### config.mk
export PLATFORM = asap7
export DESIGN_NAME = mar_burst
export DESIGN_NICKNAME = d
export VERILOG_FILES = /design/src/rtl/mar_burst_pkg.sv /design/src/rtl/mar_addr_next.sv /design/src/rtl/mar_burst.sv
export SDC_FILE = /design/constraint.sdc
export NUM_CORES = 1
export LEC_CHECK = 0
export CORE_UTILIZATION = 50
export CORNER = TC
export CTS_CLUSTER_DIAMETER = 15
export DETAILED_ROUTE_END_ITERATION = 10
export DONT_BUFFER_PORTS = 1
export MAX_ROUTING_LAYER = M5
export PLACE_DENSITY = 0.68
export SYNTH_ARGS = -nofsm -noshare
export SYNTH_HDL_FRONTEND = slang
export SYNTH_HIERARCHICAL = 1
export SYNTH_MINIMUM_KEEP_SIZE = 0
export SYNTH_SLANG_ARGS = --single-unit
### constraint.sdc
# times in ps, capacitances in fF
create_clock -name clk -period 320 [get_ports clk]
set_clock_uncertainty 15 [all_clocks]
set_input_delay 32 -clock clk [delete_from_list [all_inputs] [get_ports clk]]
set_output_delay 32 -clock clk [all_outputs]
set_load 0.5 [all_outputs]
### src/rtl/mar_burst_pkg.sv
// Shared types and defaults for the burst-capable memory address register.
// The two-state controller encoding lives here so every file agrees on it.
package mar_burst_pkg;

  typedef enum logic {
    IDLE  = 1'b0,
    BURST = 1'b1
  } state_t;

  localparam int DEF_ADDR_W = 16;
  localparam int DEF_BUS_W  = 16;
  localparam int DEF_LEN_W  = 8;
  localparam int DEF_STRIDE = 1;

endpackage

### src/rtl/mar_addr_next.sv
// Combinational next-address: bits above the wrap window are held, the low
// WIN_W bits advance by STRIDE modulo 2^WIN_W, so wrapping is silent.
module mar_addr_next #(
  parameter int ADDR_W = 16,
  parameter int WIN_W  = ADDR_W,
  parameter int STRIDE = 1
) (
  input  logic [ADDR_W-1:0] addr,
  output logic [ADDR_W-1:0] next
);

  localparam logic [WIN_W-1:0] STEP = WIN_W'(STRIDE);

  logic [WIN_W-1:0] low_next;

  assign low_next = addr[WIN_W-1:0] + STEP;

  generate
    if (WIN_W < ADDR_W) begin : g_win
      assign next = {addr[ADDR_W-1:WIN_W], low_next};
    end else begin : g_full
      assign next = low_next;
    end
  endgenerate

endmodule

### src/rtl/mar_burst.sv
// Memory address register with single-step, load and a handshaked burst
// engine; all outputs are registered, next-state logic is purely combinational.
module mar_burst
  import mar_burst_pkg::*;
#(
  parameter int ADDR_W = DEF_ADDR_W,
  parameter int BUS_W  = DEF_BUS_W,
  parameter int LEN_W  = DEF_LEN_W,
  parameter int WIN_W  = ADDR_W,
  parameter int STRIDE = DEF_STRIDE
) (
  input  logic              clk,
  input  logic              rst,
  input  logic              mar_write,
  input  logic              len_write,
  input  logic              mar_inc,
  input  logic              burst_start,
  input  logic              abort,
  input  logic [BUS_W-1:0]  bus,
  input  logic              mem_ack,
  output logic [ADDR_W-1:0] mar_out,
  output logic              mem_req,
  output logic [LEN_W-1:0]  remaining,
  output logic              busy,
  output logic              done
);

  state_t            state, state_n;
  logic [ADDR_W-1:0] mar_n, addr_inc;
  logic [LEN_W-1:0]  rem_n, eff_len;
  logic              req_n, done_n, xfer;

  mar_addr_next #(
    .ADDR_W (ADDR_W),
    .WIN_W  (WIN_W),
    .STRIDE (STRIDE)
  ) u_addr_next (
    .addr (mar_out),
    .next (addr_inc)
  );

  // A length written alongside burst_start is the length that burst uses.
  assign eff_len = len_write ? bus[LEN_W-1:0] : remaining;
  assign xfer    = mem_req && mem_ack;

  always_comb begin
    state_n = state;
    mar_n   = mar_out;
    rem_n   = remaining;
    req_n   = mem_req;
    done_n  = 1'b0;
    case (state)
      IDLE: begin
        req_n = 1'b0;
        if (len_write) rem_n = bus[LEN_W-1:0];
        if (burst_start) begin
          if (eff_len != '0) begin
            state_n = BURST;
            req_n   = 1'b1;
          end else begin
            done_n = 1'b1;
          end
        end else if (mar_write) begin
          mar_n = bus[ADDR_W-1:0];
        end else if (mar_inc) begin
          mar_n = addr_inc;
        end
      end
      BURST: begin
        // An ack is honoured even when abort arrives in the same cycle.
        if (xfer) begin
          mar_n = addr_inc;
          rem_n = remaining - LEN_W'(1);
        end
        if (abort || (xfer && remaining == LEN_W'(1))) begin
          state_n = IDLE;
          req_n   = 1'b0;
          done_n  = 1'b1;
        end
      end
      default: begin
        state_n = IDLE;
        req_n   = 1'b0;
      end
    endcase
  end

  always_ff @(posedge clk) begin
    if (!rst) begin
      state     <= IDLE;
      mar_out   <= '0;
      remaining <= '0;
      mem_req   <= 1'b0;
      busy      <= 1'b0;
      done      <= 1'b0;
    end else begin
      state     <= state_n;
      mar_out   <= mar_n;
      remaining <= rem_n;
      mem_req   <= req_n;
      busy      <= (state_n == BURST);
      done      <= done_n;
    end
  end

endmodule

==> impl_metrics.json, run 1 <==
{
  "status": "finished clean",
  "num-nets-final": 292,
  "synth_area_leaders": "DFFHQNx1, OA211x2, AND3x1",
  "rows": 28,
  "period_needed_ps": 295,
  "async_flop_share": 0,
  "critPathMaxStageDelay_ps": 64,
  "htree_levels": 1,
  "num-fill-cells": 314,
  "grt_usage": 0.113,
  "ys_seq_elements": 27,
  "hold_path_end": "remaining[6]",
  "synth_ff_type": "DFFHQNx1",
  "die_y_um": 9.67,
  "grt_pass1_wl_um": 1030,
  "slew_viol_final": 0,
  "leakagePower_nw": 27.6,
  "netlist_area_um2": 29.4,
  "yosysSeqAreaShare": 0.267,
  "cp_data_required_time_ps": 347,
  "viasPerCell": 7.27,
  "grt-ovfl-total": 0,
  "startpoint_type": "register",
  "worstPathCellList": "INVx1 -> AND5x2 -> AND5x1 -> XOR2x2 -> AO21x1 -> OA211x2",
  "numCtsBuffers": 3,
  "finalSetupViolations": 0,
  "worstReg2RegStart": "mar_out[3]",
  "postRouteAntennaNets": 0,
  "relSlewSlack": 0.630,
  "hold_slack_ps": 1.82,
  "cts.repair_timing.setup_buffer_count": 0,
  "drt_iter0_drc": 66,
  "dr.pass1.iters": 4,
  "crit_slowest_cell": "AND5x2",
  "max_freq_mhz": 3390,
  "rsz0062_at_grt": "no",
  "clk_latency_ps": 56,
  "clkTransAtPathRegs_ps": 55,
  "cts_tree": "built",
  "start_util": 0.511,
  "route.detailed.drc": 0,
  "dp_slack_ps": 35.0,
  "utilization": 0.571,
  "dp_hpwl_um": 436,
  "r2r_slack_ps": 25,
  "setup_ws_ps": 25.3,
  "r2r_end": "mar_out[10]",
  "coreArea_um2": 57.6,
  "whs_path_depth": 4,
  "wl_per_cell_um": 2.01,
  "clock_path_buffers": 2,
  "fin_setup_tns_ps": 0,
  "synth_cell_type_count": 37,
  "grt_use_m2": 0.187,
  "min_from": "len_write",
  "synth_top_area_cell": "DFFHQNx1",
  "cp.arrival_ps": 322,
  "fin_crit_sh": 0.921,
  "postLayoutCellArea_um2": 32.9,
  "postSynthCellCount": 242,
  "hold_viol": 0,
  "worstSetupPathType": "register to register",
  "busiest_layer": "M2",
  "endpoint_kind": "register",
  "grt_max_degree": 31,
  "cts_hold_buf": 30,
  "synth_top_cell_area_share": 0.267,
  "area_growth_pct": 11.7,
  "cts.sinks": 27,
  "vdd_drop_max_uv": 2510,
  "antenna_cells": 0,
  "hold_class": "primary input to register",
  "placed_cell_area_um2": 29.7,
  "design.die.area_um2": 93.5,
  "path_max_fanout": 11,
  "power_density_nw_per_um2": 8970,
  "cap_violations": 0,
  "drive_above_1_share": 0.378,
  "grtUsagem4": 0.0324,
  "die_w_um": 9.67,
  "drt-total-wl_um": 649,
  "r2r_cells": 6,
  "ys_warn_count": 33,
  "grt_pass1_vias": 2148,
  "syn_nets": 266,
  "place_congestion": 0.597,
  "ctsResizeCount": 0,
  "m3_usage": 0.180,
  "cts-root-buf": "BUFx2",
  "worstMarginPinSlew_ps": 118,
  "ios": 51,
  "synth_area_per_cell_um2": 0.122,
  "io_buffers": 0,
  "vias": 2347
}
## cell usage after synthesis, drive strengths merged, types with 3 or more instances
cell type,n
AO21,22
BUF,20
OA21,7
INV,31
AND4,12
AOI21,3
NAND2,11
OR3,18
AND2,5
OA211,19
XNOR2,5
XOR2,11
AO32,5
DFFHQN,27
AND3,26
AND5,5
## final cells by class
| cell class | instances | area (um2) | area share |
|---|---|---|---|
| repair buffers | 41 | 3.08 | 0.0935 |
| well taps | 56 | 1.63 | 0.0496 |
| flip-flops and latches | 27 | 7.87 | 0.239 |
| multi-input cells | 164 | 18.2 | 0.555 |
| clock buffers | 4 | 0.656 | 0.0199 |
| inverters | 31 | 1.41 | 0.0430 |
## cell families (layout without fill, tap and decap cells)
family | count (synthesis) | in the layout | share of synthesized area
simple gates | 84 | 84 | 0.287
compound gates | 64 | 64 | 0.243
buf+inv | 51 | 76 | 0.113
flops | 27 | 27 | 0.267
xor+xnor | 16 | 16 | 0.0901
## worst max-delay path, delay by kind of cell, from the launching register on
family / cells / cell delay (ps)
xor gates and xnor gates: 1 / 24
and+or+nand+nor: 2 / 112
DFF: 1 / 58
AOI/OAI and AO/OA: 2 / 43
buffers and inverters: 1 / 26
## state kept, by name, indices dropped and copies added (netlist names)
name / cells
mem_req: 1
remaining: 8
done: 1
state: 1
mar_out: 16
## per-stage QoR
step	power [mW]	std cells
after floorplan	0.214	242
after global placement	0.214	284
after detailed placement	0.214	284
after CTS	0.294	318
after global routing	0.303	323
final	0.295	323
## report_power, final
part | switching (mW) | leakage, nW | total [mW] | internal [mW]
clock network | 0.0341 | 0.921 | 0.0747 | 0.0407
logic | 0.0492 | 20.6 | 0.101 | 0.0519
registers | 0.00609 | 6.09 | 0.119 | 0.113
## worst max path at each step
stage	slack (ps)	start	to	depth (start not counted)
final	25	mar_out[3]	mar_out[10]	6
after global routing	20	mar_out[3]	mar_out[10]	6
after CTS	28	mar_out[3]	mar_out[10]	6
after detailed placement	35	mar_out[3]	mar_out[10]	6
after global placement	37	mar_out[3]	mar_out[10]	6
after floorplan	40	mar_out[1]	mar_out[13]	7
## placed cells by master (no fill, tap or decap), types with 3 or more instances in the layout
cell      netlist  layout
DFFHQNx1       27      27
AND3x1         24      24
BUFx2          13      38
OA211x2        19      19
AOI21x1         3       3
XNOR2x2         5       5
INVx1          29      29
XOR2x1          6       6
XOR2x2          5       5
AO21x1         22      22
OR3x1          18      18
AO32x1          5       5
AND5x1          3       3
AND4x2          5       5
NAND2x1        11      11
OA21x2          7       7
AND2x2          4       4
BUFx3           3       6
AND4x1          7       7
## metal layers
layer	wire (um)	up-vias
M1	-	904
M2	233	1253
M3	314	157
M4	72	33
M5	28	0
M6	0	0
M7	0	-
Note: power is estimated with default switching activity, not from simulation.
==> inputs of run 2 (changes only) <==
--- a/config.mk
+++ b/config.mk
@@ -5,15 +5,15 @@
 export SDC_FILE = /design/constraint.sdc
 export NUM_CORES = 1
 export LEC_CHECK = 0
-export CORE_UTILIZATION = 50
+export CORE_UTILIZATION = 25
 export CORNER = TC
 export CTS_CLUSTER_DIAMETER = 15
 export DETAILED_ROUTE_END_ITERATION = 10
 export DONT_BUFFER_PORTS = 1
 export MAX_ROUTING_LAYER = M5
-export PLACE_DENSITY = 0.68
 export SYNTH_ARGS = -nofsm -noshare
 export SYNTH_HDL_FRONTEND = slang
 export SYNTH_HIERARCHICAL = 1
 export SYNTH_MINIMUM_KEEP_SIZE = 0
 export SYNTH_SLANG_ARGS = --single-unit
+export TNS_END_PERCENT = 100
==> run 2 against run 1 <==
Die area up 77%. Critical path depth unchanged. Via count down 5.2%. Count of clock-buffer cells in the layout unchanged. Highest routed layer unchanged. Routed wire length up 6.0%. Hold slack worse by 0.075 ps. Sequential power about the same.
==> impl_metrics.json, run 2 (synthesis gave the netlist of run 1 again) <==
{
  "hold_class": "primary input to register",
  "coreArea_um2": 114,
  "dp_hpwl_um": 500,
  "num-nets-final": 280,
  "regMostFlops": "mar_out",
  "slew_viol_final": 0,
  "clock_path_buffers": 2,
  "status": "finished clean",
  "postRouteAntennaNets": 0,
  "finalSetupViolations": 0,
  "reg.largest.list": "mar_out (16), remaining (8)",
  "fin_crit_sh": 0.899,
  "grt_max_degree": 31,
  "final_common_cell": "INVx1",
  "grt_pass1_wl_um": 1070,
  "antenna_cells": 0,
  "grt_usage": 0.0656,
  "layout_common_cells": "INVx1, DFFHQNx1, AND3x1, BUFx2, AO21x1",
  "cts.sinks": 27,
  "vias": 2224,
  "design.die.area_um2": 165,
  "worstSetupPathType": "register to register",
  "power_density_nw_per_um2": 8330,
  "clkPwrFrac": 0.193,
  "dr.pass1.iters": 3,
  "grt-ovfl-total": 0,
  "clkTransAtPathRegs_ps": 29,
  "cp.arrival_ps": 327,
  "ios": 51,
  "numCtsBuffers": 3,
  "clk_latency_ps": 55,
  "period_needed_ps": 288,
  "max_freq_mhz": 3480,
  "rows": 39,
  "viasPerCell": 6.68,
  "placed_cell_area_um2": 30.3,
  "drt-total-wl_um": 688,
  "power_uw": 270,
  "largest_reg_flops": 16,
  "die_y_um": 12.9,
  "cts-root-buf": "BUFx4",
  "io_buffers": 0,
  "routed-wl-m4_um": 82,
  "cts_tree": "built",
  "drt_iter0_drc": 43,
  "p_seq_frac": 0.445,
  "drive_above_1_share": 0.349,
  "cap_violations": 0,
  "p_comb_frac": 0.361,
  "start_util": 0.259,
  "vdd_drop_max_uv": 3360,
  "postLayoutCellArea_um2": 32.4,
  "hold_viol": 0,
  "p_sw_uw": 85.9,
  "power.internal_uw": 184,
  "place_congestion": 0.544,
  "swShare": 0.318,
  "area_growth_pct": 10.0,
  "highest_layer": "M5",
  "wl_m3_um": 312,
  "leakagePower_nw": 26.3,
  "wl_m2_um": 257,
  "relSlewSlack": 0.639,
  "htree_levels": 1,
  "route.detailed.drc": 0,
  "wl_per_cell_um": 2.07,
  "grt_pass1_vias": 2000,
  "fin_setup_tns_ps": 0,
  "path_max_fanout": 11,
  "startpoint_type": "register",
  "rsz0062_at_grt": "no",
  "worstMarginPinSlew_ps": 116,
  "die_w_um": 12.9,
  "cp_data_required_time_ps": 359,
  "endpoint_kind": "register"
}
-- run 2: cell types whose count changed in the layout (fill, tap and decap cells not counted) --
cell	delta
BUFx2	-14
BUFx4	+3
BUFx24	-1
-- run 2: what timing repair did --
| item | CTS | global route |
|---|---|---|
| endpoints found under the setup margin | 0 | 0 |
| hold buffers | 23 | 0 |
| resized for setup | 0 | 0 |
| setup buffers | 0 | 0 |
| hold endpoints to repair | 27 | 0 |
-- run 2: layout make-up --
| class | instances | area [um2] |
|---|---|---|
| timing repair buffer | 29 | 2.20 |
| inverter | 31 | 1.41 |
| tap | 78 | 2.27 |
| clock buffer | 4 | 0.379 |
| multi-input combinational | 164 | 18.2 |
| fill | 523 | 81.3 |
| sequential | 27 | 7.87 |
-- run 2: worst paths after layout --
| path | from | slack (ps) | cells past startpoint | end |
|---|---|---|---|---|
| setup / recovery | mar_out[3] | 32 | 6 | mar_out[10] |
| hold / removal | len_write | 2 | 2 | remaining[4] |
| setup reg to reg | mar_out[3] | 32 | 6 | mar_out[10] |
| hold reg to reg | remaining[4] | 70 | 1 | remaining[4] |
-- run 2: through the flow --
stage,util,setup slack (ps),std cells,hold WS (ps)
6_report,0.285,32.3,333,1.74
5_1_grt,0.285,25.8,333,0.0223
3_5_place_dp,0.267,32.8,306,24.3
4_1_cts,0.285,31.4,333,0.371
2_1_floorplan,-,39.9,242,24.5
3_3_place_gp,0.267,34.4,306,23.5
-- run 2: per-layer routing --
| layer | vias to the layer above | GRT usage |
|---|---|---|
| M2 | 1176 | 0.112 |
| M1 | 880 | - |
| M4 | 25 | 0.0246 |
| M5 | 0 | 0.0145 |
| M3 | 143 | 0.0957 |
| M7 | - | - |
| M6 | 0 | - |
-- run 2: worst max-delay path, stage by stage (launching register included) --
cell and delay, ps:
DFFHQNx1 52, INVx1 27, AND5x2 64, AND5x1 48
XOR2x2 28, AO21x1 20, OA211x2 31
-- run 2: power by group through the flow --
stage / Sequential [mW] / Combinational, mW / Clock [mW]
5_1_grt: 0.121 / 0.103 / 0.0563
2_1_floorplan: 0.123 / 0.0911 / 0
3_5_place_dp: 0.124 / 0.0904 / 0
3_3_place_gp: 0.124 / 0.0900 / 0
6_report: 0.120 / 0.0975 / 0.0522
4_1_cts: 0.120 / 0.0983 / 0.0536
